**src/rtl/evo_truth_table_sweeper.sv**
```systemverilog
`default_nettype none
// ============================================================================
// Module      : evo_truth_table_sweeper
// Description : Walks every input vector of an evolved LCELL circuit in
//               ascending order, lets each vector settle, samples the
//               synchronised output several times and builds the measured
//               truth table plus a per-vector instability mask.
// Revision    : 1.0 - initial release
// ============================================================================
module evo_truth_table_sweeper #(
  parameter int IN_WIDTH      = 5,
  parameter int SETTLE_CYCLES = 16,
  parameter int SAMPLE_COUNT  = 8
) (
  input  logic                     clk,
  input  logic                     rst_n,
  input  logic                     start,
  input  logic                     dut_out,
  output logic [IN_WIDTH-1:0]      dut_in,
  output logic                     busy,
  output logic                     done,
  output logic [2**IN_WIDTH-1:0]   truth_table,
  output logic [2**IN_WIDTH-1:0]   unstable_mask,
  output logic                     unstable_any
);

  localparam int                  c_NVEC        = 2**IN_WIDTH;
  localparam logic [7:0]          c_SETTLE_LAST = 8'(SETTLE_CYCLES - 1);
  localparam logic [7:0]          c_SAMPLE_LAST = 8'(SAMPLE_COUNT - 1);
  localparam logic [IN_WIDTH-1:0] c_LAST_VEC    = {IN_WIDTH{1'b1}};

  typedef enum logic [2:0] {
    S_IDLE   = 3'd0,
    S_SETTLE = 3'd1,
    S_SAMPLE = 3'd2,
    S_STORE  = 3'd3,
    S_DONE   = 3'd4
  } state_t;

  state_t              r_state;
  logic                r_sync1;
  logic                r_sync_q;
  logic [7:0]          r_cnt;
  logic [IN_WIDTH-1:0] r_vector;
  logic                r_busy;
  logic                r_done;
  logic [c_NVEC-1:0]   r_tt;
  logic [c_NVEC-1:0]   r_um;
  logic                r_any;
  logic                r_ref;
  logic                r_diff;

  logic [c_NVEC-1:0]   w_tt_next;
  logic [c_NVEC-1:0]   w_um_next;
  logic                w_last_vec;

  assign w_last_vec = (r_vector == c_LAST_VEC);

  // Result words with the current vector's measurement merged in.
  always_comb begin
    w_tt_next           = r_tt;
    w_um_next           = r_um;
    w_tt_next[r_vector] = r_ref;
    w_um_next[r_vector] = r_diff;
  end

  // Two-flop synchroniser for the asynchronous, possibly oscillating output.
  always_ff @(posedge clk or negedge rst_n) begin
    if (!rst_n) begin
      r_sync1  <= 1'b0;
      r_sync_q <= 1'b0;
    end else begin
      r_sync1  <= dut_out;
      r_sync_q <= r_sync1;
    end
  end

  // Sweep sequencer: settle, sample, store for each vector, then pulse done.
  always_ff @(posedge clk or negedge rst_n) begin
    if (!rst_n) begin
      r_state  <= S_IDLE;
      r_cnt    <= 8'd0;
      r_vector <= '0;
      r_busy   <= 1'b0;
      r_done   <= 1'b0;
      r_tt     <= '0;
      r_um     <= '0;
      r_any    <= 1'b0;
      r_ref    <= 1'b0;
      r_diff   <= 1'b0;
    end else begin
      r_done <= 1'b0;
      case (r_state)
        S_IDLE: begin
          if (start) begin
            r_vector <= '0;
            r_tt     <= '0;
            r_um     <= '0;
            r_any    <= 1'b0;
            r_cnt    <= 8'd0;
            r_busy   <= 1'b1;
            r_state  <= S_SETTLE;
          end
        end
        S_SETTLE: begin
          if (r_cnt == c_SETTLE_LAST) begin
            r_cnt   <= 8'd0;
            r_state <= S_SAMPLE;
          end else begin
            r_cnt <= r_cnt + 8'd1;
          end
        end
        S_SAMPLE: begin
          // First sample becomes the reference; later ones accumulate disagreement.
          if (r_cnt == 8'd0) begin
            r_ref  <= r_sync_q;
            r_diff <= 1'b0;
          end else begin
            r_diff <= r_diff | (r_sync_q ^ r_ref);
          end
          if (r_cnt == c_SAMPLE_LAST) begin
            r_cnt   <= 8'd0;
            r_state <= S_STORE;
          end else begin
            r_cnt <= r_cnt + 8'd1;
          end
        end
        S_STORE: begin
          r_tt  <= w_tt_next;
          r_um  <= w_um_next;
          r_any <= |w_um_next;
          if (w_last_vec) begin
            r_busy  <= 1'b0;
            r_done  <= 1'b1;
            r_state <= S_DONE;
          end else begin
            r_vector <= r_vector + IN_WIDTH'(1);
            r_cnt    <= 8'd0;
            r_state  <= S_SETTLE;
          end
        end
        S_DONE: begin
          r_state <= S_IDLE;
        end
        default: begin
          r_state <= S_IDLE;
        end
      endcase
    end
  end

  assign dut_in        = r_vector;
  assign busy          = r_busy;
  assign done          = r_done;
  assign truth_table   = r_tt;
  assign unstable_mask = r_um;
  assign unstable_any  = r_any;

endmodule
`default_nettype wire

```
**config.mk**
```make
export PLATFORM = asap7
export DESIGN_NAME = evo_truth_table_sweeper
export DESIGN_NICKNAME = d
export VERILOG_FILES = /design/src/rtl/evo_truth_table_sweeper.sv
export SDC_FILE = /design/constraint.sdc
export NUM_CORES = 1
export LEC_CHECK = 0
export BUFFER_PORTS_ARGS = -buffer_cell BUFx2_ASAP7_75t_R
export CORE_MARGIN = 1
export CORE_UTILIZATION = 29
export CORNER = TC
export CTS_BUF_LIST = BUFx16f_ASAP7_75t_R
export CTS_CLUSTER_DIAMETER = 50
export DETAILED_ROUTE_END_ITERATION = 8
export SLEW_MARGIN = 25
export SYNTH_ARGS = -nofsm -noshare
export SYNTH_HDL_FRONTEND = slang
export SYNTH_SLANG_ARGS = --single-unit
```
**constraint.sdc**
```tcl
# times in ps, capacitances in fF
create_clock -name clk -period 300 [get_ports clk]
set_input_delay 30 -clock clk [delete_from_list [all_inputs] [get_ports clk]]
set_output_delay 30 -clock clk [all_outputs]
set_load 0.5 [all_outputs]
```
After elaboration in Yosys (flattened, before gate mapping)
Cells that the tools add are included.
{"block": "word_totals", "regBits": 87, "inputBits": 4, "out_inout_bits": 72, "elab_cells": 69}
{"block": "classes", "n_addsub": 2, "magnitude_cmp": 2, "n_eq_ne": 11, "n_mux": 28, "bitwise": 2, "n_reduce_logical": 12}
{"cell": "case mux 32 bit (2 select lines)", "count": 2}
{"cell": "bitwise mux 32 bit", "count": 2}
{"cell": "2-to-1 mux 32 bit", "count": 1}
{"cell": "2-to-1 mux 8 bit", "count": 4}
{"cell": "case mux 8 bit (4 select lines)", "count": 1}
{"cell": "OR reduction 32 bit", "count": 1}
{"cell": "2-to-1 mux 3 bit", "count": 4}
{"cell": "case mux 3 bit (4 select lines)", "count": 1}
{"cell": "AND reduction 3 bit", "count": 4}
{"cell": "2-to-1 mux 5 bit", "count": 2}
{"cell": "!= test 2 bit, second input constant", "count": 5}
{"cell": "case mux 5 bit (2 select lines)", "count": 1}
{"cell": "adder 8 x 1 -> 8 bit, second input constant", "count": 1}
{"cell": "== test 8 x 3 -> 1 bit, second input constant", "count": 1}
{"cell": "== test 8 x 4 -> 1 bit, second input constant", "count": 1}
{"cell": "zero test 8 bit", "count": 1}
{"cell": "2-to-1 mux 1 bit", "count": 7}
{"cell": "== test 3 x 2 -> 1 bit, second input constant", "count": 2}
{"cell": "less-than comparator 5 x 6 -> 1 bit, second input constant", "count": 1}
{"cell": "adder 5 x 1 -> 5 bit, second input constant", "count": 1}
{"cell": "demux 1 bit (select 5 bit)", "count": 1}
{"cell": "== test 5 bit, second input constant", "count": 1}
{"cell": "greater-or-equal comparator 5 x 1 -> 1 bit, second input constant", "count": 1}
{"cell": "case mux 1 bit (2 select lines)", "count": 2}
{"cell": "8 further kinds", "count": 9}

Longest topological paths before layout
Gate-level depths: netlist of run 1.
{"block": "logic_depth", "depth_word": 7, "ltp_mapped": 9, "depth_no_buf": 8}

Least setup slack after synthesis of run 1
No wires, ideal clock.
{"block": "synth_path", "path_kind": "reg2reg", "from": "register r_vector[2] (netlist: dut_in[2])", "to": "register r_any (netlist: unstable_any)", "setup_ps": 8.1, "arrival_ps": 312.6, "t_required_ps": 291.9, "slack_ps": -20.7, "stages_incl_launch_ff": 9, "n_path_buf": 1, "period_less_slack_ps": 320.7, "path_cell_list": "DFFASRHQNx1 > BUFx3 > AND2x2 > NAND2x1 > OA211x2 > OA222x2 > AND4x1 > AND5x1 > OAI22x1"}
{"block": "synth_between", "elab_chain_len": 7, "elab_cells_between_ends": 8, "cone_classes": "order compare (2); mux (4); reduce/logical (2)"}
{"element": "start, declared", "line_no": "44", "rtl": "logic [IN_WIDTH-1:0] r_vector;"}
{"element": "start signal, assigned", "line_no": "137", "rtl": "r_vector <= r_vector + IN_WIDTH'(1);"}
{"element": "less-than comparator 5 x 6 -> 1 bit (not written as such) / greater-or-equal comparator 5 x 1 -> 1 bit (equally long branches)", "line_no": "64", "rtl": "w_um_next[r_vector] = r_diff;"}
{"element": "logical AND 1 bit (not written as such)", "line_no": "64"}
{"element": "2-to-1 mux 1 bit (not written as such)", "line_no": "64"}
{"element": "demux 1 bit (select 5 bit) *", "line_no": "64"}
{"element": "bitwise mux 32 bit *", "line_no": "64"}
{"element": "OR reduction 32 bit *", "line_no": "131", "rtl": "r_any <= |w_um_next;"}
{"element": "case mux 1 bit (2 select lines) *", "line_no": "93", "rtl": "case (r_state)"}
{"element": "end signal, assigned", "line_no": "131"}
{"element": "end, declared", "line_no": "49", "rtl": "logic r_any;"}
Every way passes the cells marked *; elsewhere a longest branch is shown, timed or not.
A chain may end at the register's enable or synchronous reset.

Final worst setup path of run 1
Ends and elaborated chain as after synthesis.

==> results of run 1 <==
final timing paths:
path | startpoint | end | slack [ps] | cells after the start
worst max-delay path | dut_in[2]$_DFFE_PN0P_ | unstable_any$_DFFE_PN0P_ | -11 | 9
worst min-delay path | rst_n | r_cnt[4]$_DFFE_PN0P_ | 4 | 2
worst max register to register | dut_in[2]$_DFFE_PN0P_ | unstable_any$_DFFE_PN0P_ | -11 | 9
worst min register to register | r_sync1$_DFF_PN0_ | r_sync_q$_DFF_PN0_ | 47 | 1
max in group asynchronous | rst_n | unstable_mask[3]$_DFFE_PN0P_ | 215 | 3
min in group clk | dut_out | r_sync1$_DFF_PN0_ | 17 | 3
cell usage in the layout, fill, tap and decap left out, drive strengths merged:
| master | netlist | routed |
|---|---|---|
| NOR3 | 1 | 1 |
| OA22 | 1 | 1 |
| AO22 | 3 | 3 |
| XOR2 | 2 | 2 |
| AOI21 | 11 | 11 |
| OR5 | 1 | 1 |
| OR4 | 22 | 22 |
| AO32 | 32 | 32 |
| OAI21 | 19 | 19 |
| AO31 | 1 | 1 |
| AND4 | 13 | 13 |
| AND5 | 5 | 5 |
| AO21 | 56 | 56 |
| AOI22 | 8 | 8 |
| BUF | 51 | 196 |
| OA211 | 14 | 14 |
| AOI211 | 4 | 4 |
| DFFASRHQN | 87 | 87 |
| TIEHI | 1 | 87 |
| XNOR2 | 2 | 2 |
| AND2 | 35 | 35 |
| AND3 | 25 | 25 |
| OA222 | 2 | 2 |
| NOR2 | 9 | 9 |
| OA21 | 29 | 29 |
| OR2 | 14 | 14 |
| INV | 83 | 90 |
| OAI22 | 2 | 2 |
| OR3 | 20 | 20 |
| NAND2 | 27 | 27 |
worst reg2reg max path, stage delays in order (launching register included):
cell	delay [ps]
DFFASRHQNx1_ASAP7_75t_R	76
BUFx6f_ASAP7_75t_R	31
AND2x4_ASAP7_75t_R	24
BUFx6f_ASAP7_75t_R	19
OAI21x1_ASAP7_75t_R	11
OR2x2_ASAP7_75t_R	24
AO32x1_ASAP7_75t_R	30
OA211x2_ASAP7_75t_R	35
AND5x1_ASAP7_75t_R	26
OAI22x1_ASAP7_75t_R	14
flip-flops by register name, indices dropped and copies added (netlist names):
register	cells
unstable_any	1
r_sync1	1
r_sync_q	1
busy	1
r_cnt	8
r_ref	1
r_state	3
r_diff	1
truth_table	32
done	1
unstable_mask	32
dut_in	5
layer usage:
metal | GRT usage [%] | share of wire [%]
M2 | 19.03 | 40
M3 | 15.47 | 48
M4 | 2.079 | 9.0
M5 | 1.709 | 2.3
M6 | 0 | 0
M7 | 0 | 0
what timing repair did:
item	CTS	global route
hold buffers	3	0
setup buffers	6	2
hold endpoints to repair	25	0
endpoints found under the setup margin	4	13
gates cloned	0	0
gates resized for setup	8	3
pin swaps	13	2
power by group through the flow:
stage	registers (mW)	clock network (mW)	logic, mW
2_1_floorplan	0.226	0	0.0123
3_3_place_gp	0.226	0	0.0223
3_5_place_dp	0.226	0	0.0225
4_1_cts	0.222	0.366	0.0231
5_1_grt	0.221	0.378	0.0252
6_report	0.222	0.364	0.0232
stage by stage:
stage / setup TNS [ps] / hold WS [ps] / cell area [um2]
after detailed placement: -29.07 / 36.02 / 95.99
after global placement: -19.50 / 36.10 / 95.99
final: -29.01 / 4.006 / 100.8
after floorplan: -50.57 / 8.837 / 81.41
after global routing: -96.51 / 3.654 / 100.8
after CTS: -29.10 / 4.785 / 100.5
logic make-up after synthesis:
group           synth area share (%)
other cells                  0.05641
buf+inv                        10.04
xor+xnor                      0.8462
flops                          42.53
simple gates                   20.72
compound gates                 25.80
cell type report:
cell class | instances | share of cell area [%]
multi-input combinational | 358 | 36.88
sequential | 87 | 32.73
timing repair buffer | 187 | 16.07
tie | 87 | 3.776
inverter | 83 | 3.718
tap | 120 | 3.472
clock buffer | 9 | 2.865
clock inverter | 7 | 0.4919
==> impl_results.md, run 1 <==
- Proportion of layout cells with a drive suffix above 1: 38.39%
- Post-route clock skew: 5.018 ps
- Critical path class: reg -> reg
- Cell types with the largest area share after synthesis: DFFASRHQNx1_ASAP7_75t_R 43%, AO21x1_ASAP7_75t_R 6.3%, AO32x1_ASAP7_75t_R 4.8%, INVx1_ASAP7_75t_R 4.4%, BUFx2_ASAP7_75t_R 3.9%
- Number of buffers created by CTS: 9
- Cell area after synthesis: 77.54 um2
- Total of endpoints with negative setup slack in the final report: 4
- Combinational fraction of design power: 3.8%
- Final total power: 0.6084 mW
- Ratio of routed vias to standard cells: 6.975
- Area fraction of the dominant cell type after synthesis: 42.53%
- Initial drt markers: 125
- Share of total power in the clock network: 59.8%
- Reg area: 32.98 um2
- Average size of a mapped cell: 0.1337 um2
- Detailed-route wire length: 2.172 mm
- Routed wl M3: 1.052 mm
- Setup Slack @ Placement: -14.65 ps
- Crit end category: flop
- Via count of the first global-routing pass: 5962
- Worst Path Arrival: 336 ps
- Setup slack after layout: -10.84 ps
- Largest stage delay, worst path: 76 ps
- Cell chosen for the clock root: BUFx16f_ASAP7_75t_R
- Clock latency reported for the late side of the worst-skew pair: 49 ps
- Max Clk Rate: 3217 MHz
- Violations in the final reports: negative setup slack
- Syn Inst Count: 580
- Total count of max-transition violations in the final report: 0
- Int Power: 0.4391 mW
- TritonRoute pass-1 iters: 4
- Synth area leader: DFFASRHQNx1_ASAP7_75t_R
- Critical path, cell by cell: BUFx6f, AND2x4, BUFx6f, OAI21x1, OR2x2, AO32x1, OA211x2, AND5x1, OAI22x1
- Top cell types by occurrence after synthesis: 87 x DFFASRHQNx1_ASAP7_75t_R, 78 x INVx1_ASAP7_75t_R, 56 x AO21x1_ASAP7_75t_R, 42 x BUFx2_ASAP7_75t_R, 34 x AND2x2_ASAP7_75t_R
- Final weighted congestion of routability-driven global placement: 0.5704
- Total gr overflow: 0
- Count of boundary I/O pins: 76
- Crit start category: flop
- Maximum buffer depth of the clock tree: 2
- CP Max Fanout: 8
- TritonCTS clock tree: built
- Leakage Power: 103.9 nW
- Power Density: 6037 nW/um2
- Most numerous cell on the critical path: BUFx6f_ASAP7_75t_R
- Slew @ Worst Pin: 84.54 ps
- Switching part of the total: 27.82%
- Global-route wire length before repair: 3.343 mm
- Core box area: 264.2 um2
- Die area: 336.8 um2
- Slowest-stage cell, CP: DFFASRHQNx1_ASAP7_75t_R
- H-tree levels: 3
- Fraction of synthesis flops using an asynchronous set or reset pin: 100.0%
- Final count of hold timing violations: 0
- Post-DP HPWL: 1.654 mm
- Vias: 6543
- Leading cell type by number of instances after synthesis: DFFASRHQNx1_ASAP7_75t_R
- Number of unique standard cell types used by synthesis: 40
- Port buffer count: 75
- Largest net degree at the start of global routing: 47
- Mean routed wirelength per cell: 2.316 um
- Share of synthesized area occupied by flip-flops and latches: 42.53%
- Ys Warns: 1
- Fin cells: 938
- Final period util: 103.6%
- Final cell utilization of the core: 38.15%
- RSZ-0062 raised after global routing: yes
- Result of the run: finished, violations left
- Row count: 60
- Flops & latches, synth: 87
- Width of the chip: 18.35 um
- Maximum vdd ir drop: 3.655 mV
- Clock slew seen by the registers of the worst setup and hold paths: 13 ps
- Drc violations: 0
- Wire length on M4: 195 um
- Initial core utilization: 29.35%
- Main flop type after synthesis: DFFASRHQNx1_ASAP7_75t_R
- Data required time of the critical path: 326 ps
- Rel. slew slack: 73.58%
- TritonCTS Sinks: 87
- Portion of total power attributed to sequential cells: 36.4%
- Fin nets: 817
- Hold Crit Class: in -> async
- Die Y: 18.35 um
- Period minus WS final: 310.8 ps
- Area taken by multi-input logic gates: 37.16 um2
- Number of buffer and inverter instances along the worst setup path: 2
- Switching component of the power: 0.1692 mW
- Max-cap check violation count: 0
- GRT Overall Usage: 7.832%
- Wire length on M2: 873 um
- Total inserted antenna cells: 0
- Area added between synthesis and finish: 29.97%
- Number of nets still failing antenna checks after routing: 0
- Total of fill cells in the finished design: 1411
- Family of cells with the greatest summed delay on the critical path: compound AO/OA/AOI/OAI gates
- DP Cell Count: 911
(Power assumes the default switching activity.)
==> run 2, diff against run 1 <==
--- a/config.mk
+++ b/config.mk
@@ -12,6 +12,7 @@
 export CTS_BUF_LIST = BUFx16f_ASAP7_75t_R
 export CTS_CLUSTER_DIAMETER = 50
 export DETAILED_ROUTE_END_ITERATION = 8
+export REMOVE_ABC_BUFFERS = 1
 export SLEW_MARGIN = 25
 export SYNTH_ARGS = -nofsm -noshare
 export SYNTH_HDL_FRONTEND = slang
==> impl_results.md, run 2 (synthesis results as in run 1) <==
- Rel. slew slack: 72.93%
- Drc violations: 0
- Vias: 6543
- Area taken by multi-input logic gates: 36.81 um2
- TritonCTS clock tree: built
- Total of endpoints with negative setup slack in the final report: 8
- Die area: 336.8 um2
- Total of fill cells in the finished design: 1385
- Area added between synthesis and finish: 30.18%
- Slew @ Worst Pin: 86.63 ps
- Via count of the first global-routing pass: 5846
- Port buffer count: 75
- TritonCTS Sinks: 87
- TritonRoute pass-1 iters: 4
- Hold Crit Class: in -> async
- Initial drt markers: 258
- Initial core utilization: 29.35%
- H-tree levels: 3
- Final setup TNS: -69.71 ps
- Wire length on M2: 851 um
- Clock slew seen by the registers of the worst setup and hold paths: 12 ps
- Minimum setup slack among reg-to-reg paths: -19 ps
- Number of nets still failing antenna checks after routing: 0
- CP Max Fanout: 6
- Row count: 60
- Fin nets: 824
- Total count of max-transition violations in the final report: 0
- Final cell utilization of the core: 38.21%
- GRT Overall Usage: 7.720%
- Ratio of routed vias to standard cells: 6.924
- Leakage Power: 104.4 nW
- Power Density: 5997 nW/um2
- Final total power: 0.6053 mW
- Final weighted congestion of routability-driven global placement: 0.5962
- Uppermost layer routed: M5
- Setup slack after layout: -18.61 ps
- RSZ-0062 raised after global routing: yes
- Post-DP HPWL: 1.670 mm
- Proportion of layout cells with a drive suffix above 1: 38.67%
- Worst Path Arrival: 363 ps
- Cell chosen for the clock root: BUFx16f_ASAP7_75t_R
- Setup Slack @ Placement: -23.50 ps
- Result of the run: finished, violations left
- Data required time of the critical path: 344 ps
- Post-route worst hold slack: 1.461 ps
- Final period util: 106.2%
- Critical path class: reg -> reg
- Total inserted antenna cells: 0
- Max Clk Rate: 3139 MHz
- Maximum vdd ir drop: 3.951 mV
- Clock latency reported for the late side of the worst-skew pair: 49 ps
- Commonest cells after routing, fill and taps aside: 101 x BUFx3_ASAP7_75t_R, 87 x DFFASRHQNx1_ASAP7_75t_R, 87 x TIEHIx1_ASAP7_75t_R
- Count of boundary I/O pins: 76
- Total gr overflow: 0
- Crit end category: flop
- Final count of hold timing violations: 0
- Core box area: 264.2 um2
- Mean routed wirelength per cell: 2.324 um
- Post-route clock skew: 4.161 ps
- Max-cap check violation count: 0
- Crit start category: flop
- Routed wl M3: 1.106 mm
- Wire length on M4: 200 um
- Maximum buffer depth of the clock tree: 2
- Reg area: 32.98 um2
- Most common cell after layout, fill and taps aside: BUFx3_ASAP7_75t_R
- Period minus WS final: 318.6 ps
- Number of buffers created by CTS: 9
- Global-route wire length before repair: 3.286 mm
- Largest net degree at the start of global routing: 45
- Detailed-route wire length: 2.196 mm
- Width of the chip: 18.35 um
- Violations in the final reports: negative setup slack
- Die Y: 18.35 um
## run 2: changes by cell type in the layout (fill, tap and decap cells not counted), sizes merged
| cell | change |
|---|---|
| BUF | +7 |
## run 2: final cells by class
class / instances / area share [%]
Sequential cell: 87 / 32.67
Inverter: 83 / 3.698
Clock buffer: 9 / 2.860
Tap cell: 120 / 3.467
Timing Repair Buffer: 194 / 16.57
Clock inverter: 7 / 0.4911
Multi-Input combinational cell: 358 / 36.47
Tie cell: 87 / 3.770
## run 2: final timing paths
check,startpoint,end,cells past startpoint
min in group clk,dut_out,r_sync1$_DFF_PN0_,3
min,rst_n,unstable_mask[17]$_DFFE_PN0P_,2
max,dut_in[2]$_DFFE_PN0P_,unstable_any$_DFFE_PN0P_,8
min reg2reg,r_sync1$_DFF_PN0_,r_sync_q$_DFF_PN0_,1
max reg2reg,dut_in[2]$_DFFE_PN0P_,unstable_any$_DFFE_PN0P_,8
max in group asynchronous,rst_n,truth_table[22]$_DFFE_PN0P_,3
## run 2: metal layers
layer	track usage, %	vias to the layer above
M1	-	2418
M2	18.48	3649
M3	15.84	429
M4	1.872	47
M5	1.377	0
M6	0	0
M7	0	-
## run 2: what timing repair did
action,CTS,global route
gates resized for setup,1,6
setup endpoints to repair,13,30
hold buffers,3,0
endpoints found under the hold margin,18,0
pin swaps,12,11
setup buffers,2,5
## run 2: stage by stage
stage	instance area, um2	instances
2_1_floorplan	77.24	615
3_3_place_gp	96.46	919
3_5_place_dp	96.46	919
4_1_cts	100.3	940
5_1_grt	100.9	945
6_report	100.9	945
## run 2: power breakdown
part / switching (mW) / total, mW / internal (mW)
Combinational: 0.0190 / 0.0231 / 0.00404
Clock: 0.147 / 0.360 / 0.214
Sequential: 0.000605 / 0.222 / 0.221
## run 2: worst max-delay path: stages, from the launching register on
cell                     delay [ps]
DFFASRHQNx1_ASAP7_75t_R          80
BUFx3_ASAP7_75t_R                31
NOR2x1_ASAP7_75t_R               16
AND4x1_ASAP7_75t_R               39
OR2x2_ASAP7_75t_R                24
AND4x1_ASAP7_75t_R               30
AND5x1_ASAP7_75t_R               37
AND5x1_ASAP7_75t_R               44
OAI22x1_ASAP7_75t_R              13
==> run 3, diff against run 2 <==
==> constraint.sdc (replaced) <==
# times in ps, capacitances in fF
create_clock -name clk -period 381 [get_ports clk]
set_input_delay 38.1 -clock clk [delete_from_list [all_inputs] [get_ports clk]]
set_output_delay 38.1 -clock clk [all_outputs]
set_load 0.5 [all_outputs]
==> impl_results.md, run 3 (synthesis results as in run 1) <==
- Initial drt markers: 158
- Critical path class: reg -> reg
- Global-route wire length before repair: 3.132 mm
- Vias: 6295
- Largest stage delay, worst path: 88 ps
- Via count of the first global-routing pass: 5356
- Max Clk Rate: 2868 MHz
- CP Max Fanout: 9
- Post-CTS setup-driven buffer insertion count: 0
- Total of fill cells in the finished design: 1347
- Row count: 60
- Routed wl M3: 1.036 mm
- Wire length on M2: 816 um
- Total gr overflow: 0
- Post-DP HPWL: 1.491 mm
- Maximum buffer depth of the clock tree: 2
- Number of nets still failing antenna checks after routing: 0
- Total count of max-transition violations in the final report: 0
- Hold Crit Class: in -> reg
- Worst Path Arrival: 379 ps
- Slowest-stage cell, CP: DFFASRHQNx1_ASAP7_75t_R
- Share of total power in the clock network: 59.8%
- Clock latency reported for the late side of the worst-skew pair: 50 ps
- Die area: 336.8 um2
- Minimum setup slack among reg-to-reg paths: 32 ps
- Period minus WS final: 348.7 ps
- Proportion of layout cells with a drive suffix above 1: 30.80%
- Detailed-route wire length: 2.084 mm
- Leakage Power: 84.31 nW
- Largest net degree at the start of global routing: 54
- Final period util: 91.53%
- Count of boundary I/O pins: 76
- TritonCTS clock tree: built
- Switching component of the power: 0.1321 mW
- Number of buffers created by CTS: 9
- H-tree levels: 3
- Most numerous cell on the critical path: OR2x6_ASAP7_75t_R
- Core box area: 264.2 um2
- Number of buffer and inverter instances along the worst setup path: 1
- Switching part of the total: 27.67%
- Portion of total power attributed to sequential cells: 36.6%
- TritonCTS Sinks: 87
- Initial core utilization: 29.35%
- Clock slew seen by the registers of the worst setup and hold paths: 13 ps
- Setup slack after layout: 32.27 ps
- TritonRoute pass-1 iters: 4
- Critical path, cell by cell: OR4x2, OR2x6, OR2x6, INVx4, OR3x2, OR5x1, XOR2x1, AND2x4
- Crit start category: flop
- GRT Overall Usage: 7.368%
- Combinational fraction of design power: 3.6%
- Total inserted antenna cells: 0
- Post-route worst hold slack: 6.287 ps
- Crit end category: flop
- Width of the chip: 18.35 um
- Family of cells with the greatest summed delay on the critical path: simple AND/OR/NAND/NOR gates
- Ratio of routed vias to standard cells: 7.345
- Rel. slew slack: 56.74%
- Wire length on M4: 194 um
- Drc violations: 0
- Cell chosen for the clock root: BUFx16f_ASAP7_75t_R
- Result of the run: finished, final reports clean
- Die Y: 18.35 um
- Fin nets: 736
- Number of buffers added to fix hold violations after cts: 2
- Setup Slack @ Placement: 35.48 ps
- Final cell utilization of the core: 35.03%
- Slew @ Worst Pin: 138.4 ps
- Max-cap check violation count: 0
- Maximum vdd ir drop: 3.523 mV
- Data required time of the critical path: 412 ps
- Int Power: 0.3452 mW
- Power Density: 5158 nW/um2
- RSZ-0062 raised after global routing: no
- Area added between synthesis and finish: 19.35%
- Final setup TNS: 0 ps
- Final count of hold timing violations: 0
- Port buffer count: 75
- Quantity of gates resized following cts: 0
- Commonest cells after routing, fill and taps aside: 87 x DFFASRHQNx1_ASAP7_75t_R, 87 x TIEHIx1_ASAP7_75t_R, 79 x INVx1_ASAP7_75t_R
- Post-route clock skew: 5.283 ps
- Mean routed wirelength per cell: 2.432 um
- Total of endpoints with negative setup slack in the final report: 0
- Final weighted congestion of routability-driven global placement: 0.5891
run 3: changes by cell type in the layout (fill, tap and decap cells not counted), sizes merged:
cell	change
BUF	-88
run 3: power groups by stage:
| stage | Combinational [mW] | Sequential [mW] | Clock, mW |
|---|---|---|---|
| floorplan | 0.00841 | 0.179 | 0 |
| global placement | 0.0168 | 0.178 | 0 |
| detailed placement | 0.0168 | 0.178 | 0 |
| CTS | 0.0172 | 0.175 | 0.289 |
| global route | 0.0188 | 0.175 | 0.297 |
| finish | 0.0172 | 0.175 | 0.285 |
run 3: path summary, 6_finish.rpt:
kind                            cells after the start                             to                   from
worst max-delay path                                8           r_cnt[7]$_DFFE_PN0P_  dut_in[2]$_DFFE_PN0P_
worst min-delay path                                2              r_sync1$_DFF_PN0_                dut_out
worst max register to register                      8           r_cnt[7]$_DFFE_PN0P_  dut_in[2]$_DFFE_PN0P_
worst min register to register                      1             r_sync_q$_DFF_PN0_      r_sync1$_DFF_PN0_
max in group asynchronous                           3    truth_table[25]$_DFFE_PN0P_                  rst_n
min in group asynchronous                           2  unstable_mask[17]$_DFFE_PN0P_                  rst_n
run 3: metrics by stage:
step,cell area (um2),total power [mW],instances
after CTS,92.54,0.4807,857
after global placement,89.00,0.1950,839
after floorplan,77.24,0.1870,615
final,92.54,0.4773,857
after global routing,92.54,0.4905,857
after detailed placement,89.00,0.1951,839
run 3: cell type report:
type                            count  area [um2]  area share [%]
Multi-Input combinational cell    358       36.73           39.69
Sequential cell                    87       32.98           35.64
Timing Repair Buffer              106       8.398           9.075
Tie cell                           87       3.805           4.112
Inverter                           83       3.732           4.033
Tap cell                          120       3.499           3.781
Clock buffer                        9       2.887           3.120
Clock inverter                      7      0.5103          0.5514
run 3: worst register-to-register path, stage delays in order, from the launching register on:
cell and delay [ps]:
DFFASRHQNx1_ASAP7_75t_R 88, OR4x2_ASAP7_75t_R 61, OR2x6_ASAP7_75t_R 33, OR2x6_ASAP7_75t_R 32, INVx4_ASAP7_75t_R 11, OR3x2_ASAP7_75t_R 26
OR5x1_ASAP7_75t_R 35, XOR2x1_ASAP7_75t_R 25, AND2x4_ASAP7_75t_R 21
run 3: metal layers:
metal  part of all wire, %  vias up  global-route usage, %
M1                       -     2242                      -
M2                      39     3581                  17.59
M3                      50      416                  14.95
M4                     9.3       56                  2.022
M5                     1.8        0                  1.353
M6                       0        0                      0
M7                       0        -                      0
